$ cat config.mk
export PLATFORM = asap7
export DESIGN_NAME = mem_responder
export DESIGN_NICKNAME = d
export VERILOG_FILES = /design/src/rtl/mem_responder_pkg.sv /design/src/rtl/mem_responder_wait.sv /design/src/rtl/mem_responder.sv
export SDC_FILE = /design/constraint.sdc
export NUM_CORES = 1
export LEC_CHECK = 0
export BUFFER_PORTS_ARGS = -buffer_cell BUFx4_ASAP7_75t_R
export CAP_MARGIN = 15
export CORE_UTILIZATION = 50
export CORNER = WC
export DETAILED_ROUTE_END_ITERATION = 10
export PLACE_DENSITY = 0.88
export SETUP_SLACK_MARGIN = 30.0
export SLEW_MARGIN = 5
export SYNTH_ARGS = -nofsm -noshare
export SYNTH_HDL_FRONTEND = slang
export SYNTH_SLANG_ARGS = --single-unit
$ cat constraint.sdc
# times in ps, capacitances in fF
create_clock -name clk -period 471 [get_ports clk]
set_input_delay 94.2 -clock clk [delete_from_list [all_inputs] [get_ports clk]]
set_output_delay 94.2 -clock clk [all_outputs]
set_load 1 [all_outputs]
$ cat src/rtl/mem_responder_pkg.sv
// Shared types for the memory responder: address/RW selects, FSM states.
// Also carries the wait-state limit used to clamp the counter load.
package mem_responder_pkg;

  localparam int MAX_WAIT_STATES = 15;
  localparam int CNT_W           = 4;

  typedef enum logic [1:0] {
    PC_ADDR = 2'd0,
    A_ADDR  = 2'd1
  } mm_t;

  typedef enum logic {
    READ  = 1'b0,
    WRITE = 1'b1
  } mw_t;

  typedef logic [7:0] data_t;

  typedef enum logic [1:0] {
    IDLE,
    ACCESS,
    WAIT,
    DONE
  } mresp_state_t;

  function automatic logic [CNT_W-1:0] ws_load(input int ws);
    int c;
    c = (ws > MAX_WAIT_STATES) ? MAX_WAIT_STATES : ws;
    c = (c < 0) ? 0 : c;
    return CNT_W'(c);
  endfunction

endpackage

$ cat src/rtl/mem_responder_wait.sv
// Loadable 4-bit down-counter; saturates at zero and flags it.
// Load has priority over decrement.
module wait_counter
  import mem_responder_pkg::*;
(
  input  logic             clk,
  input  logic             rst_n,
  input  logic             load,
  input  logic             dec,
  input  logic [CNT_W-1:0] load_val,
  output logic [CNT_W-1:0] count,
  output logic             zero
);

  logic [CNT_W-1:0] cnt;

  always_ff @(posedge clk or negedge rst_n) begin
    if (!rst_n) begin
      cnt <= '0;
    end else if (load) begin
      cnt <= load_val;
    end else if (dec && (cnt != '0)) begin
      cnt <= cnt - CNT_W'(1);
    end
  end

  assign count = cnt;
  assign zero  = (cnt == '0);

endmodule

$ cat src/rtl/mem_responder.sv
// Memory-side responder: latches a request, drives memory for
// 1+WAIT_STATES cycles, then pulses ready with the captured read data.
module mem_responder
  import mem_responder_pkg::*;
#(
  parameter int WAIT_STATES = 1,
  parameter int ADDR_W      = 16,
  parameter int DATA_W      = 8
) (
  input  logic              clk,
  input  logic              rst_n,
  input  logic              req,
  input  mm_t               mm,
  input  mw_t               mw,
  input  logic [ADDR_W-1:0] pc,
  input  logic [ADDR_W-1:0] areg,
  input  logic [DATA_W-1:0] wdata,
  output logic [DATA_W-1:0] rdata,
  output logic              ready,
  output logic              busy,
  output logic [ADDR_W-1:0] mem_addr,
  output logic              mem_en,
  output logic              mem_we,
  output logic [DATA_W-1:0] mem_wdata,
  input  logic [DATA_W-1:0] mem_rdata
);

  localparam logic [CNT_W-1:0] WS_LD = ws_load(WAIT_STATES);
  localparam logic [CNT_W-1:0] ONE   = CNT_W'(1);

  mresp_state_t      state;
  mresp_state_t      state_nx;
  logic [ADDR_W-1:0] addr_mux;
  logic [ADDR_W-1:0] addr_q;
  logic [DATA_W-1:0] wdata_q;
  logic [DATA_W-1:0] rdata_q;
  mw_t               mw_q;
  logic [CNT_W-1:0]  cnt;
  logic              cnt_zero;
  logic              take;
  logic              dec;
  logic              last;

  always_comb begin
    addr_mux = pc;
    unique case (1'b1)
      (mm == A_ADDR): addr_mux = areg;
      default:        addr_mux = pc;
    endcase
  end

  wait_counter u_wait (
    .clk      (clk),
    .rst_n    (rst_n),
    .load     (take),
    .dec      (dec),
    .load_val (WS_LD),
    .count    (cnt),
    .zero     (cnt_zero)
  );

  always_ff @(posedge clk or negedge rst_n) begin
    if (!rst_n) begin
      state <= IDLE;
    end else begin
      state <= state_nx;
    end
  end

  always_comb begin
    state_nx = state;
    take     = 1'b0;
    dec      = 1'b0;
    last     = 1'b0;
    busy     = 1'b0;
    mem_en   = 1'b0;
    mem_we   = 1'b0;
    ready    = 1'b0;
    unique case (state)
      IDLE: begin
        take     = req;
        state_nx = req ? ACCESS : IDLE;
      end
      ACCESS: begin
        busy     = 1'b1;
        mem_en   = 1'b1;
        mem_we   = (mw_q == WRITE);
        last     = cnt_zero;
        state_nx = cnt_zero ? DONE : WAIT;
      end
      WAIT: begin
        busy     = 1'b1;
        mem_en   = 1'b1;
        mem_we   = (mw_q == WRITE);
        dec      = 1'b1;
        // <=1 rather than ==1 so a stray zero can never hang here
        last     = (cnt <= ONE);
        state_nx = last ? DONE : WAIT;
      end
      DONE: begin
        ready    = 1'b1;
        take     = req;
        state_nx = req ? ACCESS : IDLE;
      end
      default: state_nx = IDLE;
    endcase
  end

  always_ff @(posedge clk or negedge rst_n) begin
    if (!rst_n) begin
      addr_q  <= '0;
      wdata_q <= '0;
      rdata_q <= '0;
      mw_q    <= READ;
    end else begin
      if (take) begin
        addr_q  <= addr_mux;
        wdata_q <= wdata;
        mw_q    <= mw;
      end
      if (last && (mw_q == READ)) begin
        rdata_q <= mem_rdata;
      end
    end
  end

  assign mem_addr  = addr_q;
  assign mem_wdata = wdata_q;
  assign rdata     = rdata_q;

endmodule

==> results of run 1 <==
-- area by class of cell --
cell class                      instances  area share
Clock buffer                            6     0.01029
Inverter                               41     0.04288
Multi-Input combinational cell        122      0.2964
Sequential cell                        39      0.3479
Tap cell                               56     0.03842
Tie cell                               39     0.04014
Timing Repair Buffer                   95      0.2240
-- Yosys cell counts --
cell / number
AO21x1: 40
DFFASRHQNx1: 39
INVx1: 39
AND3x1: 26
OA21x2: 24
AO211x2: 8
BUFx2: 7
AO21x2: 4
NAND2x1: 4
OR3x1: 4
BUFx3: 3
BUFx6f: 3
NOR2x1: 3
INVx2: 2
NAND2x2: 2
AND2x2: 1
AND4x1: 1
AOI21x1: 1
OA211x2: 1
OAI21x1: 1
OAI22x1: 1
TIEHIx1: 1
XNOR2x2: 1
-- final timing paths --
path                                 start              end  slack (ps)  cells after the start
max                               state[1]           mem_en          64                      3
min                                  rst_n      mem_addr[4]          29                      1
max reg2reg                       state[1]         rdata[6]          66                      5
min reg2reg                u_wait.count[3]  u_wait.count[2]          92                      1
max in group asynchronous            rst_n         rdata[3]         393                      1
min in group clk                        mw             mw_q          52                      2
-- per-stage QoR --
| step | std cells | hold WS (ps) |
|---|---|---|
| floorplan | 254 | 65.95 |
| global placement | 389 | 92.68 |
| detailed placement | 389 | 93.23 |
| CTS | 398 | 32.95 |
| global route | 398 | 26.24 |
| finish | 398 | 29.39 |
-- cells by family after synthesis --
kind of cell    Yosys count
simple gates             41
buf+inv                  54
xor+xnor                  1
flops                    39
compound gates           80
other cells               1
-- critical path, delay by kind of cell (launching register included) --
kind	cells	cell delay, ps
XOR/XNOR	1	68
flip-flops	1	100
buffers and inverters	2	69
-- power breakdown --
part	internal, mW	switching [mW]	total [mW]
clock	0.0101	0.0216	0.0318
combinational	0.153	0.118	0.271
sequential	0.132	0.0120	0.144
-- routing by layer --
layer  GRT usage  vias to the layer above
M7             0                        -
M6             0                        0
M5       0.04454                        0
M4       0.05027                       49
M3        0.1578                      148
M2        0.1554                     1158
M1             -                      927
-- timing repair --
| action | in CTS | in global routing |
|---|---|---|
| setup buffers | 3 | 0 |
| endpoints found under the setup margin | 3 | 0 |
| gates resized for setup | 0 | 0 |
-- registers in the layout (all words and copies together) (netlist names) --
signal and flops:
u_wait.count 4, rdata 8, state 2, mw_q 1, mem_wdata 8, mem_addr 16
==> impl_metrics.yaml, run 1 <==
routing:
  drtAntennaViolNets: 0
  num_vias: 2282
  wl_m3_um: 285
  routedLengthm2_um: 191
  post_drt_wl_per_cell_um: 1.505
  dr.max_layer_used: "M5"
  m4_length_um: 79
  first_iter_violations: 27
  first_pass_iters: 2
  wl_um: 599
  avgViaCountPerCell: 5.734
  drc: 0
synthesis:
  ys_seq_area_frac: 0.4854
  syn_area_per_cell_um2: 0.1410
  synth_top_area_share: 0.4854
  yosysTopAreaCell: "DFFASRHQNx1"
  synth-adder-area-share: 0
  yosysWarnings: 1
  synth-compound-area-share: 0.2863
  synthTopCellsByArea: "DFFASRHQNx1 49%, AO21x1 11%, OA21x2 8.0%"
  synth_xor_area_frac: 0.005266
  netlist_area_um2: 30.46
  synth_cell_types: 23
  synthSimpleGateAreaFrac: 0.1221
  synth_cells: 216
  synth_comb_area_leader: "compound AO/OA/AOI/OAI gates"
  synth_seq_cells: 39
setup_path:
  crit_path_end_kind: "output port"
  crit_path_top_delay_cell: "DFFASRHQNx1"
  worstSetupPathType: "reg2out"
  crit_chain: "XNOR2x2 -> INVx1 -> BUFx4"
  critPathMaxStageDelay_ps: 100
  path_max_fanout: 4
  start_kind: "register"
  cp_data_arrival_time_ps: 313
  crit_required_ps: 377
global_route:
  grt.total_usage: 0.08246
  grt_pass1_wl_um: 1035
  grt-ovfl-total: 0
  grt_pass1_vias: 2334
  grt_max_degree: 40
placed_design:
  post-dp-hpwl_um: 486.8
  place_ws_ps: 59.49
  gp_congestion: 0.5526
  io_buffers: 89
  dpl_cell_area_um2: 41.84
finish:
  fin_util: 0.7230
  final_common_cell: "BUFx4"
  syn2layout_area_growth_pct: 39.54
  n_fill_cell: 307
  n_antenna_cell: 0
  stdcell_area_um2: 42.50
  drive_above_1_share: 0.4211
  nets: 397
  multi_input_area_um2: 12.60
  layout_common_cells: "89 x BUFx4, 40 x AO21x1, 39 x INVx1, 39 x DFFASRHQNx1, 39 x TIEHIx1"
  regArea_um2: 14.78
clocking:
  htree_levels: 2
  cts_hold_buf: 0
  clkSlewWorstSetupHoldPaths_ps: 47
  cts-root-buf: "BUFx2"
  cts_tree: "built"
  clockBufferDepth: 2
  clock_latency_ps: 77
  clock-sinks: 39
  cts_made_buffers: 5
timing:
  rsz0062_at_grt: "no"
  fin_ws_ps: 63.71
  hold_viol: 0
  skew_ps: 6.757
  finalSetupViolCount: 0
  final.setup.tns_ps: 0
  timing.slew.headroom: 0.5117
  fmax_mhz: 2455
  report.final.slew_viol_count: 0
  fin_crit_sh: 0.8647
  min_period_ps: 407.3
  worstMarginPinSlew_ps: 156.3
power_and_ir_drop:
  p_leak_nw: 421.5
  p_total_mw: 0.4470
  power_density_nw_per_um2: 10520
  max-vdd-ir-drop_mv: 2.634
floorplan:
  die_area_um2: 96.12
  fp.coreArea_um2: 58.79
  rows: 28
  die_x_um: 9.804
  dieHeight_um: 9.804
  initial_core_util: 0.5181
  ios: 90
run_status:
  outcome: "completed"
job:
  max_cap_viol_count: 0
hold_path:
  hp-class: "in2async"
Note: power is estimated with default switching activity, not from simulation.
==> run 2: changes to the inputs <==
Clock period 471 ps to 470 ps, I/O delays scaled along.
==> run 2 against run 1 <==
  * Non-clock buffer count did not move
  * Sequential share of layout area decreased by 0.31 points
  * Clock-buffer cell count rose by 1
  * Largest cell class unchanged
  * Largest power group unchanged
==> impl_metrics.yaml, run 2 (synthesized netlist as in run 1, its figures left out) <==
run_status:
  outcome: "completed"
setup_path:
  crit_path_top_delay_cell: "DFFASRHQNx1"
  worstSetupPathType: "reg2out"
  cp_top_family: "flip-flops"
  critPathMaxStageDelay_ps: 101
  crit_path_end_kind: "output port"
  crit_required_ps: 376
  cp_data_arrival_time_ps: 318
  start_kind: "register"
  path_max_fanout: 4
  crit_chain: "XNOR2x2 -> INVx1 -> BUFx4"
  critPathBufInv: 2
  rrSetupSlack_ps: 61
routing:
  avgViaCountPerCell: 5.675
  drc: 0
  post_drt_wl_per_cell_um: 1.490
  wl_um: 596
  first_iter_violations: 41
  num_vias: 2270
  first_pass_iters: 4
  drtAntennaViolNets: 0
clocking:
  clock-sinks: 39
  cts-root-buf: "BUFx2"
  htree_levels: 2
  cts_made_buffers: 5
  clkSlewWorstSetupHoldPaths_ps: 54
  cts_hold_buf: 0
  cts_resized: 0
  clock_latency_ps: 78
  clockBufferDepth: 2
  cts_tree: "built"
timing:
  report.final.slew_viol_count: 0
  timing.slew.headroom: 0.5095
  worstMarginPinSlew_ps: 156.9
  finalSetupViolCount: 0
  fmax_mhz: 2427
  skew_ps: 7.900
  rsz0062_at_grt: "no"
  final.setup.tns_ps: 0
  fin_crit_sh: 0.8767
  hold_viol: 0
  min_period_ps: 412.0
finish:
  largest_register_ffs: 16
  final_common_cell: "BUFx4"
  layout_common_cells: "89 x BUFx4, 40 x AO21x1, 39 x INVx1, 39 x DFFASRHQNx1, 39 x TIEHIx1"
  n_antenna_cell: 0
  nets: 397
  fin_util: 0.7294
  drive_above_1_share: 0.4244
  syn2layout_area_growth_pct: 40.78
floorplan:
  rows: 28
  fp.coreArea_um2: 58.79
  initial_core_util: 0.5181
  ios: 90
  die_area_um2: 96.12
  dieHeight_um: 9.804
  die_x_um: 9.804
global_route:
  grt.total_usage: 0.08068
  grt-ovfl-total: 0
  grt_pass1_wl_um: 1012
  grt_pass1_vias: 2417
  grt_max_degree: 40
power_and_ir_drop:
  p_total_mw: 0.4617
  p_leak_nw: 429.2
  max-vdd-ir-drop_mv: 2.600
  power_density_nw_per_um2: 10770
hold_path:
  hp-class: "in2async"
placed_design:
  io_buffers: 89
  gp_congestion: 0.5524
  post-dp-hpwl_um: 482
job:
  max_cap_viol_count: 0
## run 2: cell types whose count changed in the layout (fill, tap and decap cells not counted), sizes merged
cell  previous run  this run
BUF            101       102
INV             41        42
## run 2: final cells by class
type	instances	area, um^2
tie	39	1.706
fill	311	15.91
clock buffer	7	0.7436
timing repair buffer	95	9.521
tap	56	1.633
multi-input combinational	122	12.60
inverter	41	1.823
sequential	39	14.78
clock inverter	1	0.07290
## run 2: final timing paths
kind | from | endpoint | cells after the start
worst min-delay path | rst_n | mem_addr[4] | 1
max in group asynchronous | rst_n | rdata[0] | 1
worst max-delay path | state[0] | busy | 3
worst max register to register | state[0] | u_wait.count[0] | 5
min in group clk | mw | mw_q | 2
worst min register to register | u_wait.count[3] | u_wait.count[2] | 1
## run 2: what timing repair did
action / CTS / global route
setup buffers: 3 / 0
setup endpoints to repair: 3 / 0
hold endpoints to repair: 0 / 0
## run 2: through the flow
stage	hold WS (ps)	instances	worst slack, ps	area (um^2)
detailed placement	91.84	389	58.76	41.84
global route	27.78	400	44.34	42.88
floorplan	65.75	254	81.84	32.12
CTS	30.49	400	54.20	42.88
finish	31.02	400	57.97	42.88
global placement	92.68	389	64.87	41.84
## run 2: worst reg2reg max path, stage delays in order, from the launching register on
cell	delay (ps)
DFFASRHQNx1	108
XNOR2x2	59
BUFx2	52
NAND2x2	61
OA211x2	89
INVx2	13
## run 2: report_power, final
| part | internal [mW] | switching (mW) | leakage [nW] |
|---|---|---|---|
| combinational | 0.154 | 0.118 | 319 |
| sequential | 0.132 | 0.0119 | 97.3 |
| clock | 0.0218 | 0.0238 | 13.3 |
## run 2: per-layer routing
metal / global-route usage / wire, um
M7: 0 / 0
M6: 0 / 0
M5: 0.03843 / 39
M4: 0.04734 / 75
M3: 0.1665 / 292
M2: 0.1437 / 188
==> run 3: changes to the inputs <==
Settings changed: BUFFER_PORTS_ARGS -buffer_cell BUFx4_ASAP7_75t_R to not set, DONT_BUFFER_PORTS set to 1, PLACE_DENSITY 0.88 to 0.75.
==> run 3 against run 2 <==
  * Hold slack got worse by 20 ps
  * Critical endpoint is now mem_we
  * Register-to-register slack better by 3 ps
  * Critical path type unchanged
  * Sequential power about the same
==> impl_metrics.yaml, run 3 (synthesized netlist as in run 1, its figures left out) <==
routing:
  routedLengthm2_um: 179
  avgViaCountPerCell: 6.284
  drtAntennaViolNets: 0
  first_iter_violations: 39
  wl_um: 563
  post_drt_wl_per_cell_um: 1.816
  drc: 0
  first_pass_iters: 2
  num_vias: 1948
  wl_m3_um: 253
  m4_length_um: 83
timing:
  whs_ps: 11.50
  timing.slew.headroom: 0.1706
  final.setup.tns_ps: 0
  fmax_mhz: 2409
  worstMarginPinSlew_ps: 265.4
  min_period_ps: 415.1
  hold_viol: 0
  fin_crit_sh: 0.8832
  fin_ws_ps: 54.91
  report.final.slew_viol_count: 0
  finalSetupViolCount: 0
  rsz0062_at_grt: "no"
  skew_ps: 9.988
floorplan:
  fp.coreArea_um2: 58.79
  die_x_um: 9.804
  initial_core_util: 0.5181
  rows: 28
  die_area_um2: 96.12
  ios: 90
  dieHeight_um: 9.804
setup_path:
  cp_top_family: "flip-flops"
  cp_data_arrival_time_ps: 321
  path_max_fanout: 15
  crit_path_top_delay_cell: "DFFASRHQNx1"
  critPathBufInv: 0
  start_kind: "register"
  critPathMaxStageDelay_ps: 112
  crit_path_end_kind: "output port"
  crit_required_ps: 376
  worstSetupPathType: "reg2out"
  crit_chain: "XNOR2x2 -> NOR2x1"
global_route:
  gr-max-usage-layer: "M3"
  grtUsagem4: 0.04650
  m3_usage: 0.1391
  use_m2: 0.1326
  grt_pass1_vias: 1901
  grt.total_usage: 0.07227
  grt_max_degree: 40
  grt-ovfl-total: 0
  grt_pass1_wl_um: 881
finish:
  fin_util: 0.5699
  stdcell_area_um2: 33.50
  n_antenna_cell: 0
  n_fill_cell: 327
  drive_above_1_share: 0.2244
  regArea_um2: 14.78
  final_common_cell: "AO21x1"
  layout_common_cells: "40 x AO21x1, 39 x DFFASRHQNx1, 39 x TIEHIx1"
  largest_register_ffs: 16
  nets: 307
  multi_input_area_um2: 12.60
  syn2layout_area_growth_pct: 10.00
placed_design:
  post-dp-hpwl_um: 446.2
  io_buffers: 0
  place_ws_ps: 57.53
  gp_congestion: 0.5535
  dpl_cell_area_um2: 32.76
run_status:
  outcome: "completed"
clocking:
  cts_tree: "built"
  clockBufferDepth: 2
  clock_latency_ps: 78
  cts-root-buf: "BUFx2"
  htree_levels: 2
  cts_made_buffers: 5
  clkSlewWorstSetupHoldPaths_ps: 56
  clock-sinks: 39
power_and_ir_drop:
  max-vdd-ir-drop_mv: 2.613
  power_density_nw_per_um2: 11210
  p_leak_nw: 273.6
hold_path:
  hp-class: "in2reg"
job:
  max_cap_viol_count: 0
run 3: worst paths after layout:
kind | startpoint | end | slack [ps] | cells past startpoint
worst max-delay path | state[0] | mem_we | 55 | 2
worst min-delay path | mw | mw_q | 11 | 1
worst max register to register | state[0] | u_wait.count[0] | 64 | 4
worst min register to register | u_wait.count[3] | u_wait.count[2] | 79 | 1
max in group asynchronous | rst_n | u_wait.count[3] | 344 | 1
min in group asynchronous | rst_n | rdata[2] | 52 | 1
run 3: final cells by class:
type                            count  share of cell area
Clock buffer                        6             0.01305
Clock inverter                      2            0.004352
Inverter                           41             0.05483
Multi-Input combinational cell    122              0.3760
Sequential cell                    39              0.4413
Tap cell                           56             0.04874
Tie cell                           39             0.05091
Timing Repair Buffer                5             0.01088
run 3: timing repair:
item | in CTS | in global routing
pin swaps | 1 | 1
setup endpoints to repair | 2 | 2
hold endpoints to repair | 39 | 0
setup buffers | 1 | 0
resized for setup | 0 | 1
hold buffers | 1 | 0
run 3: per-stage QoR:
step	std cells	total power [mW]
2_1_floorplan	254	0.3332
3_3_place_gp	300	0.3376
3_5_place_dp	300	0.3405
4_1_cts	310	0.3779
5_1_grt	310	0.3925
6_report	310	0.3755
run 3: per-layer routing:
layer,vias to the layer above,part of all wire
M7,-,0
M6,0,0
M5,0,0.083
M4,48,0.15
M3,151,0.45
M2,1000,0.32
M1,749,-
run 3: power by group:
part	total, mW	switching (mW)	internal [mW]
registers	0.144	0.0120	0.132
clock network	0.0358	0.0242	0.0116
logic	0.196	0.106	0.0898
